### src/rtl/cpi_pkg.sv
// cpi_pkg: shared definitions for the CPI multiply/divide coprocessor.
//   - subop encodings (inst[27:24])
//   - default claimed major opcode
//   - fixed end-to-end latency of a legal operation
//   - FSM state encoding
package cpi_pkg;

  localparam logic [3:0] CP_OP_DEFAULT = 4'h6;

  localparam logic [3:0] SUB_MUL   = 4'd0;
  localparam logic [3:0] SUB_MULH  = 4'd1;
  localparam logic [3:0] SUB_MULHU = 4'd2;
  localparam logic [3:0] SUB_DIV   = 4'd3;
  localparam logic [3:0] SUB_DIVU  = 4'd4;
  localparam logic [3:0] SUB_REM   = 4'd5;
  localparam logic [3:0] SUB_REMU  = 4'd6;

  // cpi_ready lands this many cycles after the accepting cycle
  localparam int MULDIV_LAT = 34;

  typedef enum logic [1:0] {
    ST_IDLE = 2'd0,
    ST_BUSY = 2'd1,
    ST_FIX  = 2'd2,
    ST_DONE = 2'd3
  } state_t;

  function automatic logic sub_legal(input logic [3:0] s);
    return s <= SUB_REMU;
  endfunction

  function automatic logic sub_is_div(input logic [3:0] s);
    return (s == SUB_DIV) || (s == SUB_DIVU) || (s == SUB_REM) || (s == SUB_REMU);
  endfunction

  function automatic logic sub_is_signed(input logic [3:0] s);
    return (s == SUB_MULH) || (s == SUB_DIV) || (s == SUB_REM);
  endfunction

endpackage

### src/rtl/cpi_muldiv_if.sv
// cpi_muldiv_if: CPU <-> coprocessor (CPI) port.
//   master = CPU side: drives cpi_valid/cpi_inst/cpi_r1/cpi_r2
//   slave  = coprocessor side: drives cpi_ready/cpi_wait/cpi_data/cpi_drop
interface cpi_muldiv_if;
  logic        cpi_valid;
  logic [31:0] cpi_inst;
  logic [31:0] cpi_r1;
  logic [31:0] cpi_r2;
  logic        cpi_ready;
  logic        cpi_wait;
  logic [31:0] cpi_data;
  logic        cpi_drop;

  modport master (
    output cpi_valid, cpi_inst, cpi_r1, cpi_r2,
    input  cpi_ready, cpi_wait, cpi_data, cpi_drop
  );

  modport slave (
    input  cpi_valid, cpi_inst, cpi_r1, cpi_r2,
    output cpi_ready, cpi_wait, cpi_data, cpi_drop
  );
endinterface

### src/rtl/cpi_muldiv_iter.sv
// muldiv_iter: radix-2 iterative unsigned multiply / restoring divide engine.
//   clk, rst   clock, synchronous active-high reset
//   start_i    load operands, counter=31
//   step_i     perform one radix-2 step
//   div_i      1 = divide, 0 = multiply (sampled on start_i)
//   a_i, b_i   unsigned operands (multiplicand/multiplier or dividend/divisor)
//   acc_o      multiply: 64-bit product; divide: {remainder, quotient}
//   done_o     counter at 0: the current step is the last one
module muldiv_iter (
  input  logic        clk,
  input  logic        rst,
  input  logic        start_i,
  input  logic        step_i,
  input  logic        div_i,
  input  logic [31:0] a_i,
  input  logic [31:0] b_i,
  output logic [63:0] acc_o,
  output logic        done_o
);

  logic [63:0] acc_q, acc_d;
  logic [31:0] opnd_q, opnd_d;
  logic [4:0]  cnt_q, cnt_d;
  logic        div_q, div_d;

  logic [32:0] mul_sum;
  logic [32:0] trial;
  logic [32:0] diff;

  always_comb begin
    acc_d  = acc_q;
    opnd_d = opnd_q;
    cnt_d  = cnt_q;
    div_d  = div_q;

    // multiply: low half holds the multiplier bits still to consume
    mul_sum = {1'b0, acc_q[63:32]} + (acc_q[0] ? {1'b0, opnd_q} : 33'd0);
    // divide: partial remainder shifted left with the next dividend bit
    trial   = acc_q[63:31];
    diff    = trial - {1'b0, opnd_q};

    if (start_i) begin
      div_d  = div_i;
      opnd_d = div_i ? b_i : a_i;
      acc_d  = div_i ? {32'd0, a_i} : {32'd0, b_i};
      cnt_d  = 5'd31;
    end else if (step_i) begin
      if (div_q) begin
        // diff[32] set means trial < divisor: restore
        acc_d = diff[32] ? {trial[31:0], acc_q[30:0], 1'b0}
                         : {diff[31:0],  acc_q[30:0], 1'b1};
      end else begin
        acc_d = {mul_sum, acc_q[31:1]};
      end
      if (cnt_q != 5'd0) cnt_d = cnt_q - 5'd1;
    end
  end

  always_ff @(posedge clk) begin
    if (rst) begin
      acc_q  <= '0;
      opnd_q <= '0;
      cnt_q  <= '0;
      div_q  <= 1'b0;
    end else begin
      acc_q  <= acc_d;
      opnd_q <= opnd_d;
      cnt_q  <= cnt_d;
      div_q  <= div_d;
    end
  end

  assign acc_o  = acc_q;
  assign done_o = (cnt_q == 5'd0);

endmodule

### src/rtl/cpi_muldiv.sv
// cpi_muldiv: multiply/divide coprocessor on the CPI port.
//   clk, rst   clock, synchronous active-high reset
//   cpi        slave side of cpi_muldiv_if (request in, registered response out)
// Claims inst[31:28]==CP_OP; subop inst[27:24]. Legal ops answer at t0+34.
//
//   state | meaning
//   IDLE  | waiting for a claimed request (ignores valid one cycle after DONE)
//   BUSY  | 32 radix-2 steps in muldiv_iter
//   FIX   | sign correction and result select
//   DONE  | cpi_ready strobe (drop=1 legal, drop=0 illegal subop)
module cpi_muldiv
  import cpi_pkg::*;
#(
  parameter logic [3:0] CP_OP = CP_OP_DEFAULT,
  parameter int         XLEN  = 32
) (
  input logic           clk,
  input logic           rst,
  cpi_muldiv_if.slave   cpi
);

  state_t            state_q, state_d;
  logic [3:0]        sub_q, sub_d;
  logic              sa_q, sa_d, sb_q, sb_d;
  logic              div0_q, div0_d;
  logic [XLEN-1:0]   araw_q, araw_d;
  logic              guard_q, guard_d;
  logic              ready_q, ready_d;
  logic              wait_q, wait_d;
  logic              drop_q, drop_d;
  logic [XLEN-1:0]   data_q, data_d;

  logic              it_start, it_step, it_done;
  logic [2*XLEN-1:0] acc;

  logic [3:0]        in_sub;
  logic              in_sgn, a_neg, b_neg;
  logic [XLEN-1:0]   a_mag, b_mag;
  logic [2*XLEN-1:0] prod;
  logic [XLEN-1:0]   res;

  always_comb begin
    in_sub = cpi.cpi_inst[27:24];
    in_sgn = sub_is_signed(in_sub);
    a_neg  = in_sgn & cpi.cpi_r1[XLEN-1];
    b_neg  = in_sgn & cpi.cpi_r2[XLEN-1];
    a_mag  = a_neg ? (XLEN'(0) - cpi.cpi_r1) : cpi.cpi_r1;
    b_mag  = b_neg ? (XLEN'(0) - cpi.cpi_r2) : cpi.cpi_r2;
  end

  // Divide by zero skips sign fix: quotient all ones, remainder is raw A.
  always_comb begin
    prod = (sa_q ^ sb_q) ? ((2*XLEN)'(0) - acc) : acc;
    res  = '0;
    case (sub_q)
      SUB_MUL:             res = prod[XLEN-1:0];
      SUB_MULH, SUB_MULHU: res = prod[2*XLEN-1:XLEN];
      SUB_DIV, SUB_DIVU:
        res = div0_q ? '1
            : ((sa_q ^ sb_q) ? (XLEN'(0) - acc[XLEN-1:0]) : acc[XLEN-1:0]);
      SUB_REM, SUB_REMU:
        res = div0_q ? araw_q
            : (sa_q ? (XLEN'(0) - acc[2*XLEN-1:XLEN]) : acc[2*XLEN-1:XLEN]);
      default:             res = '0;
    endcase
  end

  always_comb begin
    state_d  = state_q;
    sub_d    = sub_q;
    sa_d     = sa_q;
    sb_d     = sb_q;
    div0_d   = div0_q;
    araw_d   = araw_q;
    guard_d  = 1'b0;
    ready_d  = 1'b0;
    wait_d   = 1'b0;
    drop_d   = 1'b0;
    data_d   = '0;
    it_start = 1'b0;
    it_step  = 1'b0;

    case (state_q)
      ST_IDLE: begin
        if (!guard_q && cpi.cpi_valid && cpi.cpi_inst[31:28] == CP_OP) begin
          if (sub_legal(in_sub)) begin
            it_start = 1'b1;
            sub_d    = in_sub;
            sa_d     = a_neg;
            sb_d     = b_neg;
            div0_d   = (cpi.cpi_r2 == '0);
            araw_d   = cpi.cpi_r1;
            wait_d   = 1'b1;
            state_d  = ST_BUSY;
          end else begin
            ready_d  = 1'b1;
            state_d  = ST_DONE;
          end
        end
      end
      ST_BUSY: begin
        if (!cpi.cpi_valid) begin
          state_d = ST_IDLE;
        end else begin
          it_step = 1'b1;
          wait_d  = 1'b1;
          if (it_done) state_d = ST_FIX;
        end
      end
      ST_FIX: begin
        if (!cpi.cpi_valid) begin
          state_d = ST_IDLE;
        end else begin
          ready_d = 1'b1;
          drop_d  = 1'b1;
          data_d  = res;
          state_d = ST_DONE;
        end
      end
      ST_DONE: begin
        // CPU drops valid one cycle after seeing ready; skip that cycle
        guard_d = 1'b1;
        state_d = ST_IDLE;
      end
      default: state_d = ST_IDLE;
    endcase
  end

  always_ff @(posedge clk) begin
    if (rst) begin
      state_q <= ST_IDLE;
      sub_q   <= '0;
      sa_q    <= 1'b0;
      sb_q    <= 1'b0;
      div0_q  <= 1'b0;
      araw_q  <= '0;
      guard_q <= 1'b0;
      ready_q <= 1'b0;
      wait_q  <= 1'b0;
      drop_q  <= 1'b0;
      data_q  <= '0;
    end else begin
      state_q <= state_d;
      sub_q   <= sub_d;
      sa_q    <= sa_d;
      sb_q    <= sb_d;
      div0_q  <= div0_d;
      araw_q  <= araw_d;
      guard_q <= guard_d;
      ready_q <= ready_d;
      wait_q  <= wait_d;
      drop_q  <= drop_d;
      data_q  <= data_d;
    end
  end

  muldiv_iter u_iter (
    .clk     (clk),
    .rst     (rst),
    .start_i (it_start),
    .step_i  (it_step),
    .div_i   (sub_is_div(in_sub)),
    .a_i     (a_mag),
    .b_i     (b_mag),
    .acc_o   (acc),
    .done_o  (it_done)
  );

  assign cpi.cpi_ready = ready_q;
  assign cpi.cpi_wait  = wait_q;
  assign cpi.cpi_data  = data_q;
  assign cpi.cpi_drop  = drop_q;

endmodule

### src/flat_wrapper.sv
// flat-port wrapper written by rule: the top's interface ports become plain ports
module cpi_muldiv_flat import cpi_pkg::*;
#(
  parameter logic [3:0] CP_OP = CP_OP_DEFAULT,
  parameter int         XLEN  = 32
)
  (clk, rst, cpi_cpi_valid, cpi_cpi_inst, cpi_cpi_r1, cpi_cpi_r2, cpi_cpi_ready, cpi_cpi_wait, cpi_cpi_data, cpi_cpi_drop);
  cpi_muldiv_if cpi_i ();
  input logic clk;
  input logic rst;
  input wire logic [$bits(cpi_i.cpi_valid)-1:0] cpi_cpi_valid;
  input wire logic [$bits(cpi_i.cpi_inst)-1:0] cpi_cpi_inst;
  input wire logic [$bits(cpi_i.cpi_r1)-1:0] cpi_cpi_r1;
  input wire logic [$bits(cpi_i.cpi_r2)-1:0] cpi_cpi_r2;
  output wire logic [$bits(cpi_i.cpi_ready)-1:0] cpi_cpi_ready;
  output wire logic [$bits(cpi_i.cpi_wait)-1:0] cpi_cpi_wait;
  output wire logic [$bits(cpi_i.cpi_data)-1:0] cpi_cpi_data;
  output wire logic [$bits(cpi_i.cpi_drop)-1:0] cpi_cpi_drop;
  assign cpi_i.cpi_valid = cpi_cpi_valid;
  assign cpi_i.cpi_inst = cpi_cpi_inst;
  assign cpi_i.cpi_r1 = cpi_cpi_r1;
  assign cpi_i.cpi_r2 = cpi_cpi_r2;
  assign cpi_cpi_ready = cpi_i.cpi_ready;
  assign cpi_cpi_wait = cpi_i.cpi_wait;
  assign cpi_cpi_data = cpi_i.cpi_data;
  assign cpi_cpi_drop = cpi_i.cpi_drop;
  cpi_muldiv #(.CP_OP(CP_OP), .XLEN(XLEN)) u_core (.clk(clk), .rst(rst), .cpi(cpi_i));
endmodule
### config.mk
export PLATFORM = ihp-sg13g2
export DESIGN_NAME = cpi_muldiv_flat
export DESIGN_NICKNAME = d
export VERILOG_FILES = /design/src/rtl/cpi_pkg.sv /design/src/rtl/cpi_muldiv_if.sv /design/src/rtl/cpi_muldiv_iter.sv /design/src/rtl/cpi_muldiv.sv /design/src/flat_wrapper.sv
export SDC_FILE = /design/constraint.sdc
export NUM_CORES = 1
export LEC_CHECK = 0
export BUFFER_PORTS_ARGS = -buffer_cell sg13g2_buf_2
export CAP_MARGIN = 20
export CORE_MARGIN = 25
export CORE_UTILIZATION = 35
export DETAILED_ROUTE_END_ITERATION = 10
export PLACE_DENSITY = 0.54
export SLEW_MARGIN = 25
export SYNTH_ARGS = -nofsm -noshare
export SYNTH_HDL_FRONTEND = slang
export SYNTH_SLANG_ARGS = --single-unit
### constraint.sdc
create_clock -name clk -period 2.5 [get_ports clk]
set_input_delay 0.25 -clock clk [delete_from_list [all_inputs] [get_ports clk]]
set_output_delay 0.25 -clock clk [all_outputs]
set_load 0.02 [all_outputs]
==> impl_metrics.csv, run 1 <==
group,metric,value,unit
cts,cts_root_buf,"buf_16",
setup_path,ff2ff_path_depth,17,
placed_design,io_buffers,109,
timing,post-route-min-period,2.485,ns
yosys,yosys.area.top_type_share,0.2734,
yosys,ys.flop_type,"dfrbpq_1",
yosys,ys_top_cells_by_count,"nand2_1 (453), buf_1 (275), o21ai_1 (275), a21oi_1 (248), nor2_1 (246)",
cts,cts.sinks,179,
run_status,violations,"max-fanout violations",
timing,drv_slew,0,
yosys,synth_cells,2671,
detailed_routing,ant_nets,0,
setup_path,r2r-start,"u_core.u_iter.opnd_q[0]",
detailed_routing,vias_per_cell,5.921,
yosys,ys_seq_elements,179,
yosys,yosysTopAreaCell,"dfrbpq_1",
cts,clk_latency,0.30,ns
setup_path,reg2reg_to,"u_core.u_iter.acc_o[51]",
grt,grt_pass1_wl,126700,um
setup_path,r2r_slack,0.02,ns
layout,seqCellArea,8798,um2
layout,fillers,5815,
detailed_routing,wl,84440,um
layout,layout.nets,3272,
yosys,ys_warn_count,1,
cts,path_clk_slew,0.02,ns
timing,period_share,0.9940,
timing,fmax,402.4,MHz
yosys,yosysMostFrequentCell,"nand2_1",
layout,final_util,0.4261,
die,design.die.area,124400,um2
detailed_routing,firstDrtPassIters,5,
setup_path,critPathCaptureType,"flop",
layout,drive_above_1_share,0.1021,
worst_hold_path,hold_end,"u_core.araw_q[5]",
setup_path,critical_path_arrival,2.64,ns
detailed_routing,wl_per_cell,26.52,um
timing,rsz0062_at_grt,"true",
die,ios,134,
yosys,syn_avg_cell_area,12.01,um2
timing,finalHoldViolCount,0,
job,cap_violations,0,
placed_design,place_hpwl,69830,um
timing,worst_pin_slew,0.5818,ns
die,start_util,0.3557,
grt,grt_max_degree,17,
timing,timing.hold.ws,0.1429,ns
layout,area.growth.synth_to_final,19.77,%
grt,antenna_found_initial,0,
power,irDropWorstVdd,11.12,mV
cts,htreeDepth,5,
timing,finalSetupTns,0,ns
die,taps,0,
power,p_per_area,226.4,nW/um2
worst_hold_path,hold_depth,3,
grt,grt_pass1_vias,18900,
cts,cts_tree,"done",
layout,multiInputGateArea,20420,um2
placed_design,gp_congestion,0.5151,
layout,antenna_cells,0,
detailed_routing,drc,0,
die,rows,79,
yosys,synth_area_leaders,"dfrbpq_1 (27%), nand2_1 (10%), xnor2_1 (9.4%), o21ai_1 (7.8%), a21oi_1 (7.0%)",
setup_path,start_kind,"flop",
run_status,status,"finished, violations left",
die,dieHeight,352.7,um
detailed_routing,initialDrtViolationCount,1170,
setup_path,crit_required,2.66,ns
yosys,syn-cell-area,32070,um2
die,coreArea,90160,um2
power,p_leak,3393,nW
timing,relSlewSlack,0.7680,
cts,clk_path_buf_depth,3,
die,die_w,352.7,um
worst_hold_path,worstHoldStart,"cpi_cpi_r1[5]",
setup_path,path_class,"flop to flop",
grt,grtUsageTotal,0.08763,
detailed_routing,via_count,18850,
timing,setup_viol,0,
yosys,yosysSeqAreaShare,0.2734,
worst_hold_path,hp-class,"input port to flop",
setup_path,crit_fanout,8,
yosys,synth_cell_types,36,
cts,numCtsBuffers,49,
timing,fin_skew,0.006377,ns
timing,drv_fanout,1,
grt,grt-ovfl-total,0,
## power breakdown
part / total, mW / switching (mW) / internal (mW)
sequential: 3.92 / 0.0112 / 3.90
combinational: 0.753 / 0.429 / 0.323
clock: 4.03 / 1.17 / 2.86
total: 8.70 / 1.61 / 7.08
## metal layers
metal,track usage,routed length (um)
Metal5,0,3
Metal2,0.1866,38540
Metal3,0.1631,42790
Metal4,0.002494,3117
## per-stage QoR
step	setup slack (ns)	cell area (um2)	power, mW	std cells
6_report	0.01506	38410	8.698	3184
5_1_grt	-0.1342	38410	8.958	3184
4_1_cts	0.0002554	37510	8.657	3138
3_5_place_dp	-0.4783	35150	4.606	3071
3_3_place_gp	-0.4555	35150	4.596	3071
2_1_floorplan	0.2093	33370	4.405	2849
## how the worst max path moves through the flow
stage | to | cells after the start | startpoint
2_1_floorplan | u_core.cpi.cpi_data[18] | 17 | u_core.u_iter.acc_o[1]
3_3_place_gp | u_core.u_iter.acc_o[31] | 13 | cpi_cpi_r1[1]
3_5_place_dp | u_core.u_iter.acc_o[31] | 13 | cpi_cpi_r1[1]
4_1_cts | u_core.u_iter.acc_o[61] | 16 | u_core.u_iter.opnd_q[1]
5_1_grt | u_core.u_iter.acc_o[44] | 17 | u_core.u_iter.opnd_q[0]
6_report | u_core.u_iter.acc_o[51] | 17 | u_core.u_iter.opnd_q[0]
## what timing repair did
action | 4_1_cts | 5_1_grt
pin swaps | 13 | 94
endpoints found under the setup margin | 4 | 65
gates resized for setup | 8 | 97
hold buffers | 0 | 0
setup buffers | 5 | 49
## worst max-delay path, stage by stage, from the launching register on
cell and delay, ns:
dfrbpq_2 0.19, nor2b_2 0.14, a21o_1 0.15, a21oi_2 0.06
or3_1 0.16, o21ai_1 0.19, a221oi_1 0.12, buf_2 0.11
o21ai_1 0.17, a21o_1 0.18, a221oi_1 0.11, buf_1 0.11
or3_1 0.18, buf_8 0.11, buf_2 0.09, nor2_2 0.06
xnor2_1 0.07, o21ai_1 0.12
## area by class of cell
| type | count | area share |
|---|---|---|
| Tie cell | 179 | 0.03382 |
| Clock inverter | 13 | 0.001842 |
| Multi-Input combinational cell | 2076 | 0.5315 |
| Sequential cell | 179 | 0.2290 |
| Clock buffer | 49 | 0.05786 |
| Inverter | 75 | 0.01063 |
| Timing Repair Buffer | 613 | 0.1353 |
## sequential cells by signal, summed over array words and instances, names as in the netlist, 2 cells and up
signal / cells
u_core.u_iter.cnt_q: 5
u_core.cpi.cpi_data: 32
u_core.u_iter.opnd_q: 32
u_core.sub_q: 4
u_core.u_iter.acc_o: 64
u_core.araw_q: 32
u_core.state_q: 2
## cells by family (layout without fill, tap and decap cells)
group / after synthesis / after routing / synth area share
compound gates: 653 / 653 / 0.1994
xor+xnor: 272 / 272 / 0.1231
buf+inv: 415 / 750 / 0.09844
flops: 179 / 179 / 0.2734
mux: 15 / 15 / 0.008486
other cells: 1 / 179 / 0.0002263
simple gates: 1136 / 1136 / 0.2970
## placed cells by master (no fill, tap or decap)
| master | instances |
|---|---|
| a221oi_1 | 51 |
| a21o_1 | 21 |
| dfrbpq_2 | 16 |
| o21ai_1 | 275 |
| nand2_1 | 445 |
| and4_1 | 1 |
| or2_1 | 33 |
| buf_8 | 20 |
| nand3b_1 | 23 |
| tiehi | 179 |
| a21o_2 | 1 |
| nor3_2 | 11 |
| buf_1 | 427 |
| a22oi_1 | 54 |
| nor4_1 | 25 |
| nand2b_2 | 1 |
| nor2b_2 | 6 |
| dfrbpq_1 | 163 |
| nor3_1 | 62 |
| nor2_1 | 230 |
| buf_2 | 155 |
| a21oi_2 | 13 |
| or3_1 | 14 |
| a21oi_1 | 238 |
| buf_4 | 9 |
| mux2_1 | 15 |
| nor4_2 | 13 |
| xor2_1 | 65 |
| nor2b_1 | 44 |
| nor2_2 | 18 |
| xnor2_1 | 207 |
| nand2b_1 | 51 |
| buf_16 | 51 |
| inv_1 | 88 |
| nand2_2 | 11 |
| nand4_1 | 25 |
| and2_1 | 54 |
| and3_1 | 13 |
| or4_1 | 11 |
| nand3_1 | 45 |
Note: power is estimated with default switching activity, not from simulation.
==> run 2: changes to the inputs <==
==> constraint.sdc (replaced) <==
create_clock -name clk -period 3 [get_ports clk]
set_input_delay 0.3 -clock clk [delete_from_list [all_inputs] [get_ports clk]]
set_output_delay 0.3 -clock clk [all_outputs]
set_load 0.02 [all_outputs]
==> run 2 against run 1 <==
Against the previous run:
- combinational power down 29%
- the flow still finishes with violations (max-fanout violations)
- power is 18% lower
- worst hold slack improved by 0.045 ns
- largest cell class unchanged
- register-to-register slack better by 0.20 ns
- maximum frequency decreased by 11%
- sequential power decreased by 17%
- flip-flop and latch count unchanged
==> impl_metrics.csv, run 2 (synthesis gave the netlist of run 1 again) <==
group,metric,value,unit
run_status,status,"finished, violations left",
run_status,violations,"max-fanout violations",
cts,cts.sinks,179,
layout,antenna_cells,0,
grt,grt-ovfl-total,0,
detailed_routing,ant_nets,0,
cts,path_clk_slew,0.02,ns
layout,layout.nets,3069,
setup_path,critical_path_arrival,2.97,ns
setup_path,r2r-start,"u_core.u_iter.acc_o[34]",
die,die_w,352.7,um
timing,finalHoldViolCount,0,
grt,use_metal2,0.1852,
grt,grt_pass1_vias,18420,
cts,cts_hold_buf,0,
timing,period_share,0.9298,
grt,antenna_found_initial,0,
setup_path,crit_fanout,8,
power,power,7.152,mW
setup_path,worstPathCellList,"or3_1, nor4_1, buf_2, nand2_1, nor3_1, nand2_1, nor2_1, nand2b_1, nand2_1, xnor2_1, o21ai_1, a221oi_1, o21ai_1",
layout,multiInputGateArea,20140,um2
detailed_routing,wl_metal3,43640,um
cts,cts_tree,"done",
setup_path,start_kind,"flop",
detailed_routing,drc,0,
setup_path,max_stage_delay,0.33,ns
timing,post-route-min-period,2.789,ns
timing,rsz0062_at_grt,"false",
layout,largest_reg_flops,64,
cts,clk_path_buf_depth,3,
layout,layout_common_cells,"nand2_1 (453), buf_1 (278), o21ai_1 (275), a21oi_1 (248), nor2_1 (246)",
timing,drv_slew,0,
timing,worst_pin_slew,0.8019,ns
job,cap_violations,0,
setup_path,crit_start,"u_core.u_iter.acc_o[34]",
detailed_routing,initialDrtViolationCount,1018,
die,design.die.area,124400,um2
placed_design,io_buffers,109,
setup_path,critPathCaptureType,"flop",
setup_path,crit_required,3.18,ns
die,ios,134,
cts,htreeDepth,5,
worst_hold_path,hp-class,"input port to flop",
die,taps,0,
grt,grtUsageTotal,0.08816,
power,p_per_area,197.8,nW/um2
cts,numCtsBuffers,49,
worst_hold_path,hold_depth,3,
die,dieHeight,352.7,um
power,p_leak,3493,nW
timing,setup_viol,0,
layout,seqCellArea,8769,um2
setup_path,ff2ff_path_depth,13,
layout,area.growth.synth_to_final,12.74,%
worst_hold_path,worstHoldStart,"cpi_cpi_r1[26]",
setup_path,cp_slowest_cell,"nor4_1",
grt,grtUsagemetal3,0.1666,
timing,relSlewSlack,0.6802,
timing,drv_fanout,1,
layout,final_util,0.4011,
detailed_routing,vias_per_cell,6.069,
grt,use_metal4,0.001981,
die,rows,79,
detailed_routing,firstDrtPassIters,5,
die,start_util,0.3557,
detailed_routing,wl_per_cell,28.23,um
grt,busiest_layer,"Metal2",
layout,drive_above_1_share,0.06843,
setup_path,crit_top_cell,"nand2_1",
detailed_routing,via_count,18090,
cts,cts_root_buf,"buf_16",
die,coreArea,90160,um2
placed_design,place_hpwl,69640,um
detailed_routing,wl_metal2,37480,um
cts,clk_latency,0.32,ns
grt,grt_max_degree,17,
setup_path,path_class,"flop to flop",
placed_design,gp_congestion,0.5374,
timing,fmax,358.5,MHz
detailed_routing,wl,84140,um
timing,fin_skew,0.02470,ns
layout,fillers,5975,
layout,mostFrequentLayoutCell,"nand2_1",
power,irDropWorstVdd,12.95,mV
detailed_routing,wl_metal4,2953,um
grt,grt_pass1_wl,126300,um
run 2: cell types whose count changed in the layout (fill, tap and decap cells not counted), moves of 8 or more:
| cell | previous run | this run |
|---|---|---|
| nand2_2 | 11 | 3 |
| nor2_2 | 18 | 2 |
| buf_8 | 20 | 1 |
| buf_1 | 427 | 278 |
| buf_2 | 155 | 128 |
| dfrbpq_2 | 16 | 0 |
| nor2_1 | 230 | 246 |
| nand2_1 | 445 | 453 |
| a21oi_2 | 13 | 3 |
| dfrbpq_1 | 163 | 179 |
| a21oi_1 | 238 | 248 |
run 2: final timing paths:
check	end	slack, ns
max	u_core.cpi.cpi_data[20]	0.21
min	u_core.araw_q[26]	0.19
max reg2reg	u_core.cpi.cpi_data[20]	0.21
min reg2reg	u_core.araw_q[2]	0.31
run 2: where the power goes:
group	internal, mW	switching, mW
clock network	2.38	0.972
logic	0.195	0.339
registers	3.25	0.0102
total	5.83	1.32
run 2: cell type report:
class,count,share of cell area
sequential,179,0.2425
inverter,75,0.01129
clock inverter,13,0.001957
timing repair buffer,410,0.08977
multi-input combinational,2076,0.5571
tie,179,0.03593
clock buffer,49,0.06147
run 2: timing repair:
item                                    in CTS  in global routing
setup buffers                                0                  3
resized for setup                            0                  1
endpoints found under the setup margin       0                  7
run 2: through the flow:
stage                     cells  area (um2)  hold slack (ns)  setup TNS, ns  setup WS [ns]
after floorplan            2849       33370           0.2777              0         0.7093
after global placement     2916       33840           0.2830        -0.1037        -0.1037
after detailed placement   2916       33840           0.2994        -0.1677        -0.1677
after CTS                  2978       36130           0.1357              0         0.2126
after global routing       2981       36160          0.08792              0        0.01977
final                      2981       36160           0.1880              0         0.2107
run 2: worst max-delay path, delay by kind of cell, from the launching register on:
| family | cells | cell delay, ns |
|---|---|---|
| flops | 1 | 0.27 |
| simple gates | 8 | 1.58 |
| compound gates | 3 | 0.51 |
| xor+xnor | 1 | 0.11 |
| buf+inv | 1 | 0.20 |
run 2: layer usage:
layer | vias to the layer above | part of all wire
Metal5 | - | 0.00080
Metal4 | 4 | 0.035
Metal3 | 465 | 0.52
Metal2 | 8205 | 0.45
Metal1 | 9418 | -
==> run 3: changes to the inputs <==
--- a/config.mk
+++ b/config.mk
@@ -5,13 +5,15 @@
 export SDC_FILE = /design/constraint.sdc
 export NUM_CORES = 1
 export LEC_CHECK = 0
+export ABC_AREA = 0
 export BUFFER_PORTS_ARGS = -buffer_cell sg13g2_buf_2
 export CAP_MARGIN = 20
 export CORE_MARGIN = 25
-export CORE_UTILIZATION = 35
+export CORE_UTILIZATION = 69
 export DETAILED_ROUTE_END_ITERATION = 10
-export PLACE_DENSITY = 0.54
+export PLACE_DENSITY = 0.93
 export SLEW_MARGIN = 25
 export SYNTH_ARGS = -nofsm -noshare
 export SYNTH_HDL_FRONTEND = slang
+export SYNTH_HIERARCHICAL = 1
 export SYNTH_SLANG_ARGS = --single-unit
==> run 3 against run 2 <==
Against the previous run:
- the flow still finishes with violations (max-fanout violations)
- first-iteration DRC count increased to 2.6 times the previous value
- design area increased by 3.3%
- flip-flop and latch count unchanged
- count of clock-buffer cells in the layout unchanged
- highest routed layer unchanged
- core utilization increased by 37 points
- clock skew decreased by 0.013 ns
- worst setup slack got worse by 0.083 ns
- sequential power about the same
- combinational power increased by 48%
- sequential share of layout area decreased by 0.77 points
- register-to-register slack got worse by 0.08 ns
==> impl_metrics.csv, run 3 <==
group,metric,value,unit
run_status,status,"finished, violations left",
run_status,violations,"max-fanout violations",
layout,antenna_cells,0,
timing,post-route-min-period,2.872,ns
placed_design,gp_congestion,0.5956,
detailed_routing,via_count,22310,
cts,path_clk_slew,0.03,ns
die,rows,58,
cts,cts_root_buf,"buf_8",
detailed_routing,initialDrtViolationCount,2646,
grt,grt_pass1_wl,143800,um
die,start_util,0.7046,
setup_path,crit_family,"compound AO/OA/AOI/OAI gates",
detailed_routing,wl_per_cell,31.63,um
layout,area.growth.synth_to_final,8.778,%
power,p_leak,961.2,nW
setup_path,crit_top_cell,"a22oi_1",
yosys,yosysMostFrequentCell,"nor2_1",
cts,cts_hold_buf,0,
cts,clk_path_buf_depth,3,
timing,drv_slew,0,
yosys,yosysSeqAreaShare,0.2554,
worst_hold_path,hp-class,"input port to flop",
timing,finalHoldViolCount,0,
grt,grtUsageTotal,0.1660,
placed_design,io_buffers,109,
setup_path,crit_fanout,8,
yosys,synth_cells,2710,
grt,grt-ovfl-total,0,
detailed_routing,topRoutingLayerUsed,"Metal5",
cts,htreeDepth,5,
detailed_routing,firstDrtPassIters,5,
die,die_w,273.1,um
detailed_routing,wl_metal2,39650,um
timing,drv_fanout,1,
layout,drive_above_1_share,0.07185,
setup_path,start_kind,"flop",
grt,grt_max_degree,17,
layout,stdcell_area,37350,um2
timing,worst_pin_slew,0.7005,ns
layout,largest_reg_flops,64,
detailed_routing,wl_metal3,39650,um
timing,rsz0062_at_grt,"false",
power,p_per_area,176.6,nW/um2
setup_path,path_class,"flop to flop",
setup_path,path_buf_inv,0,
placed_design,place_area,35740,um2
yosys,yosysTopAreaCell,"dfrbpq_1",
yosys,ys_warn_count,5,
timing,setup_ws,0.1276,ns
layout,fillers,2001,
placed_design,dp.cells,2970,
placed_design,dp_worst_setup_slack,0.1907,ns
timing,setup_viol,0,
layout,fin_cells,3034,
cts,cts_tree,"done",
setup_path,critPathCaptureType,"flop",
placed_design,place_hpwl,73150,um
timing,relSlewSlack,0.7206,
cts,numCtsBuffers,49,
grt,antenna_found_initial,0,
yosys,ys.flop_type,"dfrbpq_1",
power,power,6.595,mW
layout,mostFrequentLayoutCell,"nor2_1",
yosys,ys_seq_elements,179,
die,coreArea,48720,um2
detailed_routing,ant_nets,0,
yosys,synth_area_leaders,"dfrbpq_1 (26%), nor2_1 (6.9%), mux2_1 (6.9%), xnor2_1 (6.6%), a21oi_1 (6.6%)",
detailed_routing,drc,0,
setup_path,max_stage_delay,0.32,ns
detailed_routing,vias_per_cell,7.353,
grt,grt_pass1_vias,20170,
layout,layout.nets,3122,
yosys,ys_top_cells_by_count,"nor2_1 (327), nand2_1 (269), a21oi_1 (248), o21ai_1 (213), buf_1 (191)",
layout,layout_common_cells,"nor2_1 (327), buf_1 (275), nand2_1 (269), a21oi_1 (248), o21ai_1 (213)",
cts,cts.sinks,179,
cts,clk_latency,0.39,ns
die,ios,134,
setup_path,critical_path_arrival,3.12,ns
yosys,syn-cell-area,34330,um2
timing,finalSetupTns,0,ns
timing,period_share,0.9575,
timing,fin_skew,0.01173,ns
yosys,syn_avg_cell_area,12.67,um2
job,cap_violations,0,
setup_path,worstPathCellList,"a22oi_1, o21ai_1, nand3_1, nor4_2, o21ai_1, a21o_1, a221oi_1, nor2b_1, a221oi_1, nand3b_1, a22oi_1, or4_1, a22oi_1",
die,taps,0,
die,design.die.area,74560,um2
timing,timing.hold.ws,0.1073,ns
die,dieHeight,273.1,um
power,irDropWorstVdd,11.70,mV
yosys,yosys.area.top_type_share,0.2554,
detailed_routing,wl_metal4,15710,um
setup_path,cp_slowest_cell,"dfrbpq_1",
detailed_routing,wl,95970,um
yosys,synth_cell_types,38,
timing,fmax,348.1,MHz
setup_path,crit_required,3.25,ns
layout,final_util,0.7665,
run 3: logic make-up (layout without fill, tap and decap cells):
family	Yosys count	count (layout)	synth area share
compound gates	598	598	0.1729
xor+xnor	226	226	0.09555
buf+inv	387	534	0.09957
flops	179	179	0.2554
mux	130	130	0.06871
other cells	2	179	0.0004228
simple gates	1188	1188	0.3074
run 3: final timing paths:
path / startpoint / end / slack (ns) / depth (start not counted)
min reg2reg: u_core/araw_q[20] / u_core/araw_q[20] / 0.30 / 2
min: cpi_cpi_valid / u_core/state_q[0] / 0.11 / 3
max: u_core/u_iter/acc_o[32] / u_core/u_iter/acc_o[63] / 0.13 / 13
max reg2reg: u_core/u_iter/acc_o[32] / u_core/u_iter/acc_o[63] / 0.13 / 13
run 3: tightest hold or removal path, stage by stage:
cell and delay, ns:
buf_2 0.07, inv_1 0.05, nor3_1 0.04
run 3: layout make-up:
type | instances | area, um2 | share of cell area
Clock buffer | 49 | 1504 | 0.04028
Tie cell | 179 | 1299 | 0.03479
Clock inverter | 13 | 70.76 | 0.001895
Sequential cell | 179 | 8769 | 0.2348
Multi-Input combinational cell | 2142 | 22140 | 0.5928
Inverter | 76 | 417.3 | 0.01117
Timing Repair Buffer | 396 | 3148 | 0.08429
run 3: per-layer routing:
metal | global-route usage | up-vias
Metal3 | 0.2466 | 2343
Metal4 | 0.04293 | 145
Metal5 | 0.0002331 | -
Metal2 | 0.3939 | 9968
Metal1 | - | 9852
run 3: timing repair:
item,CTS,global route
setup buffers,0,2
hold endpoints to repair,0,0
endpoints found under the setup margin,0,8
resized for setup,0,1
run 3: power breakdown:
part           internal, mW  switching (mW)  total [mW]
registers              3.25          0.0181        3.27
logic                 0.310           0.483       0.793
clock network          1.60           0.931        2.53
